## src/rtl/busif_pkg.sv

```systemverilog
// Shared widths, FSM state encoding and defaults for the MCS IO bus interface.
// Other files pull these in with import busif_pkg::*.
package busif_pkg;

    localparam int unsigned BANK_W = 8;
    localparam int unsigned DATA_W = 32;

    localparam logic [DATA_W-1:0] DEFAULT_ERR_DATA = 32'hDEAD_BEEF;

    typedef logic [1:0] state_t;

    localparam state_t ST_IDLE = 2'd0;
    localparam state_t ST_WAIT = 2'd1;
    localparam state_t ST_RESP = 2'd2;

endpackage

```

## src/rtl/busif_decode.sv

```systemverilog
// Bank-code decode: range check, bank offset and one-hot WR/RD strobes.
// Purely combinational; strobes only fire while enable is high.
module busif_decode
    import busif_pkg::*;
#(
    parameter int unsigned       NBANK     = 8,
    parameter logic [BANK_W-1:0] BANK_BASE = 8'hC0
) (
    input  logic [BANK_W-1:0] code,
    input  logic              enable,
    input  logic              addr_strobe,
    input  logic              read_strobe,
    input  logic              write_strobe,
    output logic              accept,
    output logic              in_range,
    output logic              is_write,
    output logic [BANK_W-1:0] offset,
    output logic [NBANK-1:0]  wr,
    output logic [NBANK-1:0]  rd
);

    // One extra bit so BANK_BASE+NBANK past 8'hFF cannot wrap around.
    localparam logic [BANK_W:0] LO = {1'b0, BANK_BASE};
    localparam logic [BANK_W:0] HI = LO + (BANK_W + 1)'(NBANK);

    logic [BANK_W:0] code_ext;

    assign code_ext = {1'b0, code};
    assign in_range = (code_ext >= LO) && (code_ext < HI);
    assign offset   = code - BANK_BASE;
    assign accept   = enable & addr_strobe & (read_strobe | write_strobe);
    assign is_write = write_strobe;

    always_comb begin
        wr = '0;
        rd = '0;
        for (int i = 0; i < NBANK; i++) begin
            if (accept && in_range && (offset == BANK_W'(i))) begin
                wr[i] = is_write;
                rd[i] = ~is_write;
            end
        end
    end

endmodule

```

## src/rtl/busif_ncs.sv

```systemverilog
// MicroBlaze MCS IO bus interface: bank decode, fixed or handshake completion,
// timeout watchdog and sticky error reporting.
module busif_ncs
    import busif_pkg::*;
#(
    parameter int unsigned       NBANK     = 8,
    parameter logic [BANK_W-1:0] BANK_BASE = 8'hC0,
    parameter logic [15:0]       HS_MASK   = 16'h0001,
    parameter int unsigned       TO_CYCLES = 255,
    parameter logic [DATA_W-1:0] ERR_DATA  = DEFAULT_ERR_DATA
) (
    input  logic                    CLK,
    input  logic                    RST,
    input  logic [31:0]             IO_Address,
    input  logic                    IO_Addr_Strobe,
    input  logic                    IO_Read_Strobe,
    input  logic                    IO_Write_Strobe,
    output logic [DATA_W-1:0]       IO_Read_Data,
    output logic                    IO_Ready,
    output logic [NBANK-1:0]        WR,
    output logic [NBANK-1:0]        RD,
    input  logic [DATA_W*NBANK-1:0] RDATA,
    input  logic [NBANK-1:0]        SRDY,
    input  logic                    ERR_CLR,
    output logic                    BUS_ERR,
    output logic [31:0]             ERR_ADDR
);

    localparam int unsigned      CNT_W   = (TO_CYCLES < 2) ? 1 : $clog2(TO_CYCLES + 1);
    localparam logic [CNT_W-1:0] CNT_MAX = CNT_W'(TO_CYCLES);
    localparam bit               TO_EN   = (TO_CYCLES != 0);

    state_t              state_q, state_d;
    logic [BANK_W-1:0]   bank_q;
    logic                write_q;
    logic [31:0]         addr_q;
    logic [CNT_W-1:0]    cnt_q, cnt_d;
    logic [DATA_W-1:0]   rdata_q;
    logic                bus_err_q;
    logic [31:0]         err_addr_q;

    logic                idle;
    logic                dec_accept;
    logic                dec_in_range;
    logic                dec_is_write;
    logic [BANK_W-1:0]   dec_offset;

    logic [BANK_W-1:0]   sel_idx;
    logic                sel_hs;
    logic                sel_srdy;
    logic [DATA_W-1:0]   sel_rdata;

    logic                done;
    logic                err;
    logic                cur_write;
    logic [31:0]         cur_addr;

    assign idle = (state_q == ST_IDLE);

    busif_decode #(
        .NBANK     (NBANK),
        .BANK_BASE (BANK_BASE)
    ) u_decode (
        .code         (IO_Address[31:24]),
        .enable       (idle & ~RST),
        .addr_strobe  (IO_Addr_Strobe),
        .read_strobe  (IO_Read_Strobe),
        .write_strobe (IO_Write_Strobe),
        .accept       (dec_accept),
        .in_range     (dec_in_range),
        .is_write     (dec_is_write),
        .offset       (dec_offset),
        .wr           (WR),
        .rd           (RD)
    );

    // In IDLE the live decode selects the bank; afterwards the latched one does.
    always_comb begin
        sel_idx   = idle ? dec_offset : bank_q;
        sel_hs    = 1'b0;
        sel_srdy  = 1'b0;
        sel_rdata = '0;
        for (int i = 0; i < NBANK; i++) begin
            if (sel_idx == BANK_W'(i)) begin
                sel_hs    = HS_MASK[i];
                sel_srdy  = SRDY[i];
                sel_rdata = RDATA[DATA_W*i +: DATA_W];
            end
        end
    end

    assign cur_write = idle ? dec_is_write : write_q;
    assign cur_addr  = idle ? IO_Address : addr_q;

    always_comb begin
        state_d = state_q;
        cnt_d   = cnt_q;
        done    = 1'b0;
        err     = 1'b0;
        case (state_q)
            ST_IDLE: begin
                if (dec_accept) begin
                    if (!dec_in_range) begin
                        state_d = ST_RESP;
                        done    = 1'b1;
                        err     = 1'b1;
                    end else if (!sel_hs || sel_srdy) begin
                        state_d = ST_RESP;
                        done    = 1'b1;
                    end else begin
                        state_d = ST_WAIT;
                        cnt_d   = CNT_W'(1);
                    end
                end
            end
            ST_WAIT: begin
                // Slave ready beats the watchdog when both land in one cycle.
                if (sel_srdy) begin
                    state_d = ST_RESP;
                    done    = 1'b1;
                end else if (TO_EN && (cnt_q == CNT_MAX)) begin
                    state_d = ST_RESP;
                    done    = 1'b1;
                    err     = 1'b1;
                end else if (TO_EN && (cnt_q != CNT_MAX)) begin
                    cnt_d = cnt_q + CNT_W'(1);
                end
            end
            ST_RESP: state_d = ST_IDLE;
            default: state_d = ST_IDLE;
        endcase
    end

    always_ff @(posedge CLK or posedge RST) begin
        if (RST) begin
            state_q    <= ST_IDLE;
            cnt_q      <= '0;
            bank_q     <= '0;
            write_q    <= 1'b0;
            addr_q     <= '0;
            rdata_q    <= '0;
            bus_err_q  <= 1'b0;
            err_addr_q <= '0;
        end else begin
            state_q <= state_d;
            cnt_q   <= cnt_d;
            if (dec_accept) begin
                bank_q  <= dec_offset;
                write_q <= dec_is_write;
                addr_q  <= IO_Address;
            end
            if (done && !cur_write) begin
                rdata_q <= err ? ERR_DATA : sel_rdata;
            end
            if (err) begin
                bus_err_q  <= 1'b1;
                err_addr_q <= cur_addr;
            end else if (ERR_CLR) begin
                bus_err_q <= 1'b0;
            end
        end
    end

    assign IO_Ready     = (state_q == ST_RESP);
    assign IO_Read_Data = rdata_q;
    assign BUS_ERR      = bus_err_q;
    assign ERR_ADDR     = err_addr_q;

endmodule
```

## config.mk

```make
export PLATFORM = asap7
export DESIGN_NAME = busif_ncs
export DESIGN_NICKNAME = d
export VERILOG_FILES = /design/src/rtl/busif_pkg.sv /design/src/rtl/busif_decode.sv /design/src/rtl/busif_ncs.sv
export SDC_FILE = /design/constraint.sdc
export NUM_CORES = 1
export LEC_CHECK = 0
export BUFFER_PORTS_ARGS = -buffer_cell BUFx2_ASAP7_75t_R
export CORE_UTILIZATION = 39
export CORNER = BC
export CTS_BUF_LIST = BUFx4_ASAP7_75t_R
export CTS_CLUSTER_SIZE = 25
export DETAILED_ROUTE_END_ITERATION = 8
export PLACE_DENSITY = 0.69
export SETUP_SLACK_MARGIN = 40.0
export SLEW_MARGIN = 20
export SYNTH_ARGS = -nofsm -noshare
export SYNTH_HDL_FRONTEND = slang
export SYNTH_SLANG_ARGS = --single-unit
export TNS_END_PERCENT = 1
```

## constraint.sdc

```tcl
# times in ps, capacitances in fF
create_clock -name CLK -period 1495 [get_ports CLK]
set_input_delay 149.5 -clock CLK [delete_from_list [all_inputs] [get_ports CLK]]
set_output_delay 149.5 -clock CLK [all_outputs]
set_load 2 [all_outputs]
```

==> results.toml, run 1 <==
[route]
total_number_of_vias = 10300
detailedRoute.firstIterationViolations = 458
dr.pass1.iters = 5
drc = 0
wl_m3_um = 1530
via_per_inst = 7.80
remaining_antenna_violation_count_after_routing = 0
wl_per_cell_um = 2.79
routedLengthm2_um = 1190
wl_um = 3710
detailroute.wirelength.m4_um = 656

[sta]
final-setup-viol-count = 0
maxSlewViolCount = 0
final_period_minus_worst_setup_slack_ps = 602
totalNegativeSetupSlack_ps = 0
slew_at_the_pin_with_the_worst_max_slew_slack_ps = 234
final_hold_violations = 0
max_slew_margin_vs_limit = 0.269
clock.fmax_mhz = 1660
post-route-worst-setup-slack_ps = 893
finalClockSkew_ps = 4.27
grt_setup_unrepaired = "no"
finalHoldWorstSlack_ps = 38.7
layout_worst_path_cycle_share = 0.402

[worst_hold_path]
hold_depth = 1
timing.hold.worst.class = "reg -> reg"
min_delay_worst_endpoint = "BUS_ERR"
min_from = "BUS_ERR"

[place]
placement.io_buffers = 383
post_dp_cell_area_um2 = 136
dp_slack_ps = 900
dpl.hpwl_um = 2830
routabilityCongestion = 0.589
place.detailed.instances = 1311

[setup_path]
crit_path_max_fanout = 67
timing.setup.critical_path_class = "reg -> reg"
critical_path.cell_chain = "NAND2x2, BUFx3, OR2x2, AOI221x1, AND4x1, AOI221x1, AO32x1, AO21x2, INVx1, OA21x2"
endpoint_kind = "register"
critical_path_top_delay_cell = "INVx1"
r2r-end = "IO_Read_Data[6]"
critical_path.startpoint_type = "register"
cp.required_ps = 1534
critical-path-top-cell-by-count = "AOI221x1"
rr_worst_depth = 10
timing.critical_path.slowest_cell_delay_ps = 100
rrSetupSlack_ps = 893
critical_path.reg2reg.startpoint = "state_q[1]"
worst-endpoint-arrival_ps = 640

[die]
die_area_um2 = 337
fp-row-count = 60
die_height_um = 18.3
core-area_um2 = 264
initial_core_util = 0.395
boundaryPins = 384
chipWidth_um = 18.3

[yosys]
postSynthAreaPerCell_um2 = 0.137
synth_sequential_area_ratio = 0.400
yosys.area_share.xor_xnor = 0.00154
syn-instance-count = 761
post_synth_and_or_nand_nor_area_fraction = 0.165
synth_cell_type_count = 37
flops_latches_synth = 110
combined_area_of_all_synthesized_cells_um2 = 104
fraction_of_the_mapped_netlist_area_in_adder_cells = 0
ys.warnings.count = 1
synth_compound_area_frac = 0.345
main_combinational_cell_family_by_area_after_synthesis = "compound AO/OA/AOI/OAI gates"

[clock_tree]
numCtsBuffers = 9
clock_tree.root_cell = "BUFx4"
clkLatencyLatePin_ps = 51
postCtsSetupRepairBufs = 0
cts_htree_levels = 3
tritoncts = "built"
cts_max_path_buffers = 2
post_cts_resize_count = 0
clk_slew_on_worst_s_h_paths_ps = 25
hold_fix_buffers_cts = 0
clock_sinks = 110

[global_route]
largest_net_degree_at_the_start_of_global_routing = 71
grt.total_usage = 0.127
first_pass_grt_wire_length_um = 5380
grt_pass1_vias = 9190
grt.overflow.total = 0

[cells_and_area]
area_of_all_placed_cells_without_fillers_um2 = 138
n_antenna_cell = 0
area_delta_synth_final_pct = 31.9
post_layout_nonfiller_instances = 1327
fillCellCount = 1487
post-route-util = 0.521
final_net_count = 1504
fraction_of_final_layout_cells_with_drive_strength_greater_than_1 = 0.477

[power_and_ir_drop]
power_density_nw_per_um2 = 2280
power.total_mw = 0.314
cellLeakagePower_nw = 73.3
power.ir.vdd_worst_mv = 0.761

[run_status]
run_status = "finished clean"

[job]
cap_viol_max_count = 0
## Yosys cell counts (all sizes together)
master	count	area share
OR3	19	0.016
AO222	4	0.0067
NOR2	14	0.012
INV	88	0.037
XOR2	1	0.0015
AND3	8	0.0069
AO21	55	0.050
OA21	82	0.080
AND4	10	0.0099
AO32	54	0.060
AND5	7	0.0078
AO22	26	0.033
OA22	1	0.0014
AOI221	2	0.0039
OAI21	11	0.012
OA211	33	0.037
NAND3	1	0.0015
OR2	9	0.0076
OR4	10	0.0098
AOI22	2	0.0028
BUF	66	0.051
OR5	15	0.017
NAND2	81	0.069
AO221	35	0.049
TIEHI	1	0.00042
AOI21	3	0.0034
DFFASRHQN	110	0.40
AOI211	3	0.0050
AND2	10	0.0084
## cell families after synthesis
| logic type | Yosys count |
|---|---|
| AOI/OAI and AO/OA | 311 |
| and+or+nand+nor | 184 |
| buffers and inverters | 154 |
| DFF | 110 |
| xor gates and xnor gates | 1 |
| other | 1 |
## final cells by class
cell class,count,area (um^2),share of cell area
Multi-Input combinational cell,496,53.4,0.388
Sequential cell,110,41.7,0.303
Timing Repair Buffer,387,28.3,0.206
Clock buffer,11,1.12,0.00816
Tie cell,110,4.81,0.0350
Tap cell,120,3.50,0.0254
Inverter,88,3.86,0.0281
Clock inverter,5,0.904,0.00657
## power by group
group          internal (mW)  switching [mW]  total [mW]  leakage (nW)
Sequential             0.127          0.0113       0.138          13.2
Clock                 0.0204          0.0392      0.0596          1.22
Combinational         0.0593          0.0563       0.116          58.9
Total                  0.207           0.107       0.314          73.3
## per-layer routing
metal  track usage  vias up  part of all wire
M1               -     3607                 -
M5          0.0680        6             0.090
M7               0        -                 0
M2           0.282     5342              0.32
M6               0        4           0.00027
M4          0.0700      267              0.18
M3           0.218     1123              0.41
## worst max-delay path: cells and delay by family (launching register included)
family / cells / cell delay (ps)
simple gates: 3 / 142
compound gates: 5 / 189
flops: 1 / 61
buf+inv: 2 / 152
## worst max-delay path by stage
| stage | start | endpoint | slack (ps) | cells after the start |
|---|---|---|---|---|
| 2_1_floorplan | RST | RD[0] | 779 | 7 |
| 3_3_place_gp | IO_Address[25] | IO_Read_Data[18] | 903 | 9 |
| 3_5_place_dp | IO_Address[30] | IO_Read_Data[28] | 900 | 10 |
| 4_1_cts | state_q[1] | IO_Read_Data[23] | 910 | 10 |
| 5_1_grt | state_q[1] | IO_Read_Data[23] | 878 | 10 |
| 6_report | state_q[1] | IO_Read_Data[6] | 893 | 10 |
## layout by cell type (no fill, tap or decap), types with 2 or more instances in the layout
master and n:
AND2x2 10, AND3x1 7, AND4x1 9, AND5x1 7
AO21x1 28, AO21x2 27, AO221x1 35, AO222x2 4
AO22x1 25, AO32x1 54, AOI211x1 3, AOI21x1 3
AOI221x1 2, AOI22x1 2, BUFx2 383, BUFx3 4
BUFx4 11, CKINVDCx5p33 2, DFFASRHQNx1 110, INVx1 87
INVx2 2, INVx5 2, NAND2x1 79, NAND2x2 2
NOR2x1 14, OA211x2 33, OA21x2 82, OAI21x1 11
OR2x2 9, OR3x1 19, OR4x1 10, OR5x1 15
TIEHIx1 110
## registers in the layout, indices dropped and copies added, names as in the netlist
register	count
bank_q	8
addr_q	26
IO_Read_Data	32
write_q	1
state_q	2
cnt_q	8
ERR_ADDR	32
BUS_ERR	1
(Power assumes the default switching activity.)
==> run 2: changes to the inputs <==
--- a/config.mk
+++ b/config.mk
@@ -5,13 +5,14 @@
 export SDC_FILE = /design/constraint.sdc
 export NUM_CORES = 1
 export LEC_CHECK = 0
+export ABC_AREA = 1
 export BUFFER_PORTS_ARGS = -buffer_cell BUFx2_ASAP7_75t_R
 export CORE_UTILIZATION = 39
 export CORNER = BC
 export CTS_BUF_LIST = BUFx4_ASAP7_75t_R
 export CTS_CLUSTER_SIZE = 25
 export DETAILED_ROUTE_END_ITERATION = 8
-export PLACE_DENSITY = 0.69
+export PLACE_DENSITY = 0.67
 export SETUP_SLACK_MARGIN = 40.0
 export SLEW_MARGIN = 20
 export SYNTH_ARGS = -nofsm -noshare
==> constraint.sdc (replaced) <==
# times in ps, capacitances in fF
create_clock -name CLK -period 570 [get_ports CLK]
set_input_delay 57 -clock CLK [delete_from_list [all_inputs] [get_ports CLK]]
set_output_delay 57 -clock CLK [all_outputs]
set_load 2 [all_outputs]
==> run 2 against run 1 <==
  * Synthesized cell count is 33% higher
  * Register-to-register slack lost 800 ps
  * First-iteration DRC count shrank 51%
  * Sequential share of layout area down 4.5 points
==> results.toml, run 2 <==
[global_route]
first_pass_grt_wire_length_um = 5960
grt.overflow.total = 0
grt_pass1_vias = 10200
largest_net_degree_at_the_start_of_global_routing = 78
grt.total_usage = 0.121

[setup_path]
rr_worst_depth = 14
rrSetupSlack_ps = 89
timing.setup.critical_path_class = "reg -> reg"
cp.required_ps = 610
crit_path_max_fanout = 64
critical_path.top_delay_family = "simple AND/OR/NAND/NOR gates"
critical_path.startpoint_type = "register"
timing.critical_path.from = "state_q[0]"
timing.critical_path.slowest_cell_delay_ps = 91
critical_path_top_delay_cell = "DFFASRHQNx1"
endpoint_kind = "register"
critical_path.cell_chain = "NAND2x2, INVx3, OAI21x1, NAND3x1, NOR2x1, BUFx3, AND3x1, NOR3x1, NAND2x2, OAI21x1, BUFx6f, NOR2x1, NAND2x1, NAND2x1"
worst-path-buf-inv = 3
worst-path-stages = 14
worst-endpoint-arrival_ps = 520
timing.critical_path.to = "IO_Read_Data[14]"
r2r-end = "IO_Read_Data[14]"
critical_path.reg2reg.startpoint = "state_q[0]"

[clock_tree]
clk_slew_on_worst_s_h_paths_ps = 28
clock_sinks = 110
cts_htree_levels = 3
tritoncts = "built"
postCtsSetupRepairBufs = 0
cts_max_path_buffers = 2
clkLatencyLatePin_ps = 53
numCtsBuffers = 9
post_cts_resize_count = 0
clock_tree.root_cell = "BUFx4"
hold_fix_buffers_cts = 0

[die]
fp-row-count = 66
chipWidth_um = 20.0
die_height_um = 20.0
core-area_um2 = 319
initial_core_util = 0.394
die_area_um2 = 399
boundaryPins = 384

[sta]
final_hold_violations = 0
grt_setup_unrepaired = "no"
final-setup-viol-count = 0
totalNegativeSetupSlack_ps = 0
clock.fmax_mhz = 2080
final_period_minus_worst_setup_slack_ps = 481
slew_at_the_pin_with_the_worst_max_slew_slack_ps = 163
layout_worst_path_cycle_share = 0.843
finalClockSkew_ps = 4.96
max_slew_margin_vs_limit = 0.492
maxSlewViolCount = 0

[power_and_ir_drop]
power_density_nw_per_um2 = 5970
switching_power_mw = 0.386
p_sw_frac = 0.401
power.share.sequential = 0.409
power.total_mw = 0.963
power.ir.vdd_worst_mv = 2.14
pwr-share-comb = 0.412
cellLeakagePower_nw = 89.2
pwr-share-clk = 0.180
internal_power_mw = 0.577

[cells_and_area]
fraction_of_final_layout_cells_with_drive_strength_greater_than_1 = 0.309
n_antenna_cell = 0
area_delta_synth_final_pct = 28.1
layout_commonest_cell = "BUFx2"
final_net_count = 1775
post_layout_nonfiller_instances = 1610
most-common-layout-cells = "BUFx2 (383), NAND2x1 (189), NOR2x1 (130)"

[worst_hold_path]
hold_depth = 2
timing.hold.worst.class = "in -> reg"
min_from = "ERR_CLR"

[route]
dr.pass1.iters = 4
total_number_of_vias = 11200
via_per_inst = 6.96
wl_per_cell_um = 2.52
wl_um = 4060
drc = 0
remaining_antenna_violation_count_after_routing = 0
detailedRoute.firstIterationViolations = 224

[yosys]
synth_commonest_cells = "NAND2x1 (189), NOR2x1 (130), INVx1 (117), DFFASRHQNx1 (110), AO21x1 (106)"
ys_top_cells_by_area = "DFFASRHQNx1 (33%), NAND2x1 (13%), NOR2x1 (9.0%)"
ys.flop_type = "DFFASRHQNx1"
synth.most_common_cell = "NAND2x1"
synth.largest_area_cell = "DFFASRHQNx1"
syn-instance-count = 1014
postSynthAreaPerCell_um2 = 0.124
synth_sequential_area_ratio = 0.331
combined_area_of_all_synthesized_cells_um2 = 126
synth_cell_type_count = 35
flops_latches_synth = 110
synth_top_cell_area_share = 0.331
ys.warnings.count = 1
async_reset_ff_frac = 1.00

[run_status]
run_status = "finished clean"

[job]
cap_viol_max_count = 0

[place]
routabilityCongestion = 0.637
place.detailed.instances = 1594
dpl.hpwl_um = 3270
placement.io_buffers = 383
run 2: cell families (layout without fill, tap and decap cells):
family | count (synthesis) | count (layout) | synth area share
xor+xnor | 3 | 3 | 0.00382
buf+inv | 183 | 538 | 0.0862
flops | 110 | 110 | 0.331
compound gates | 239 | 239 | 0.216
simple gates | 478 | 478 | 0.363
other cells | 1 | 110 | 0.000347
run 2: routing by layer:
| metal | vias to the layer above | GRT usage | wire, um |
|---|---|---|---|
| M6 | 0 | 0 | 0 |
| M2 | 5849 | 0.268 | 1450 |
| M1 | 4192 | - | - |
| M7 | - | 0 | 0 |
| M3 | 864 | 0.209 | 1700 |
| M5 | 0 | 0.0611 | 349 |
| M4 | 298 | 0.0621 | 564 |
run 2: layout make-up:
| cell class | instances | area, um^2 |
|---|---|---|
| fill | 1810 | 158 |
| multi-input combinational | 720 | 73.4 |
| sequential | 110 | 41.7 |
| timing repair buffer | 400 | 29.6 |
| inverter | 122 | 5.48 |
| tie | 110 | 4.81 |
| tap | 132 | 3.85 |
| clock inverter | 7 | 1.72 |
| clock buffer | 9 | 0.919 |
run 2: worst reg2reg max path, delay by kind of cell (launching register included):
family,cells,stage delay [ps]
flip-flops,1,91
AO/OA/AOI/OAI,2,43
AND/OR/NAND/NOR,9,248
buffers and inverters,3,85
run 2: stage by stage:
stage | hold WS (ps) | instance area, um^2 | util | setup slack, ps
floorplan | 37.0 | 131 | - | 82.1
global placement | 38.5 | 159 | 0.497 | 130
detailed placement | 38.6 | 159 | 0.497 | 125
CTS | 3.54 | 161 | 0.505 | 120
global route | 1.84 | 161 | 0.505 | 80.2
finish | 6.20 | 161 | 0.505 | 89.3
run 2: how the worst min path moves through the flow:
stage / end / slack (ps)
2_1_floorplan: BUS_ERR / 37
6_report: BUS_ERR / 6
3_5_place_dp: BUS_ERR / 39
3_3_place_gp: BUS_ERR / 39
4_1_cts: BUS_ERR / 4
5_1_grt: BUS_ERR / 2
run 2: power by group through the flow:
stage	Sequential, mW	Clock, mW	Combinational (mW)
after detailed placement	0.401	0	0.397
after global placement	0.401	0	0.394
after CTS	0.394	0.176	0.398
after global routing	0.398	0.184	0.416
after floorplan	0.397	0	0.262
final	0.394	0.173	0.396
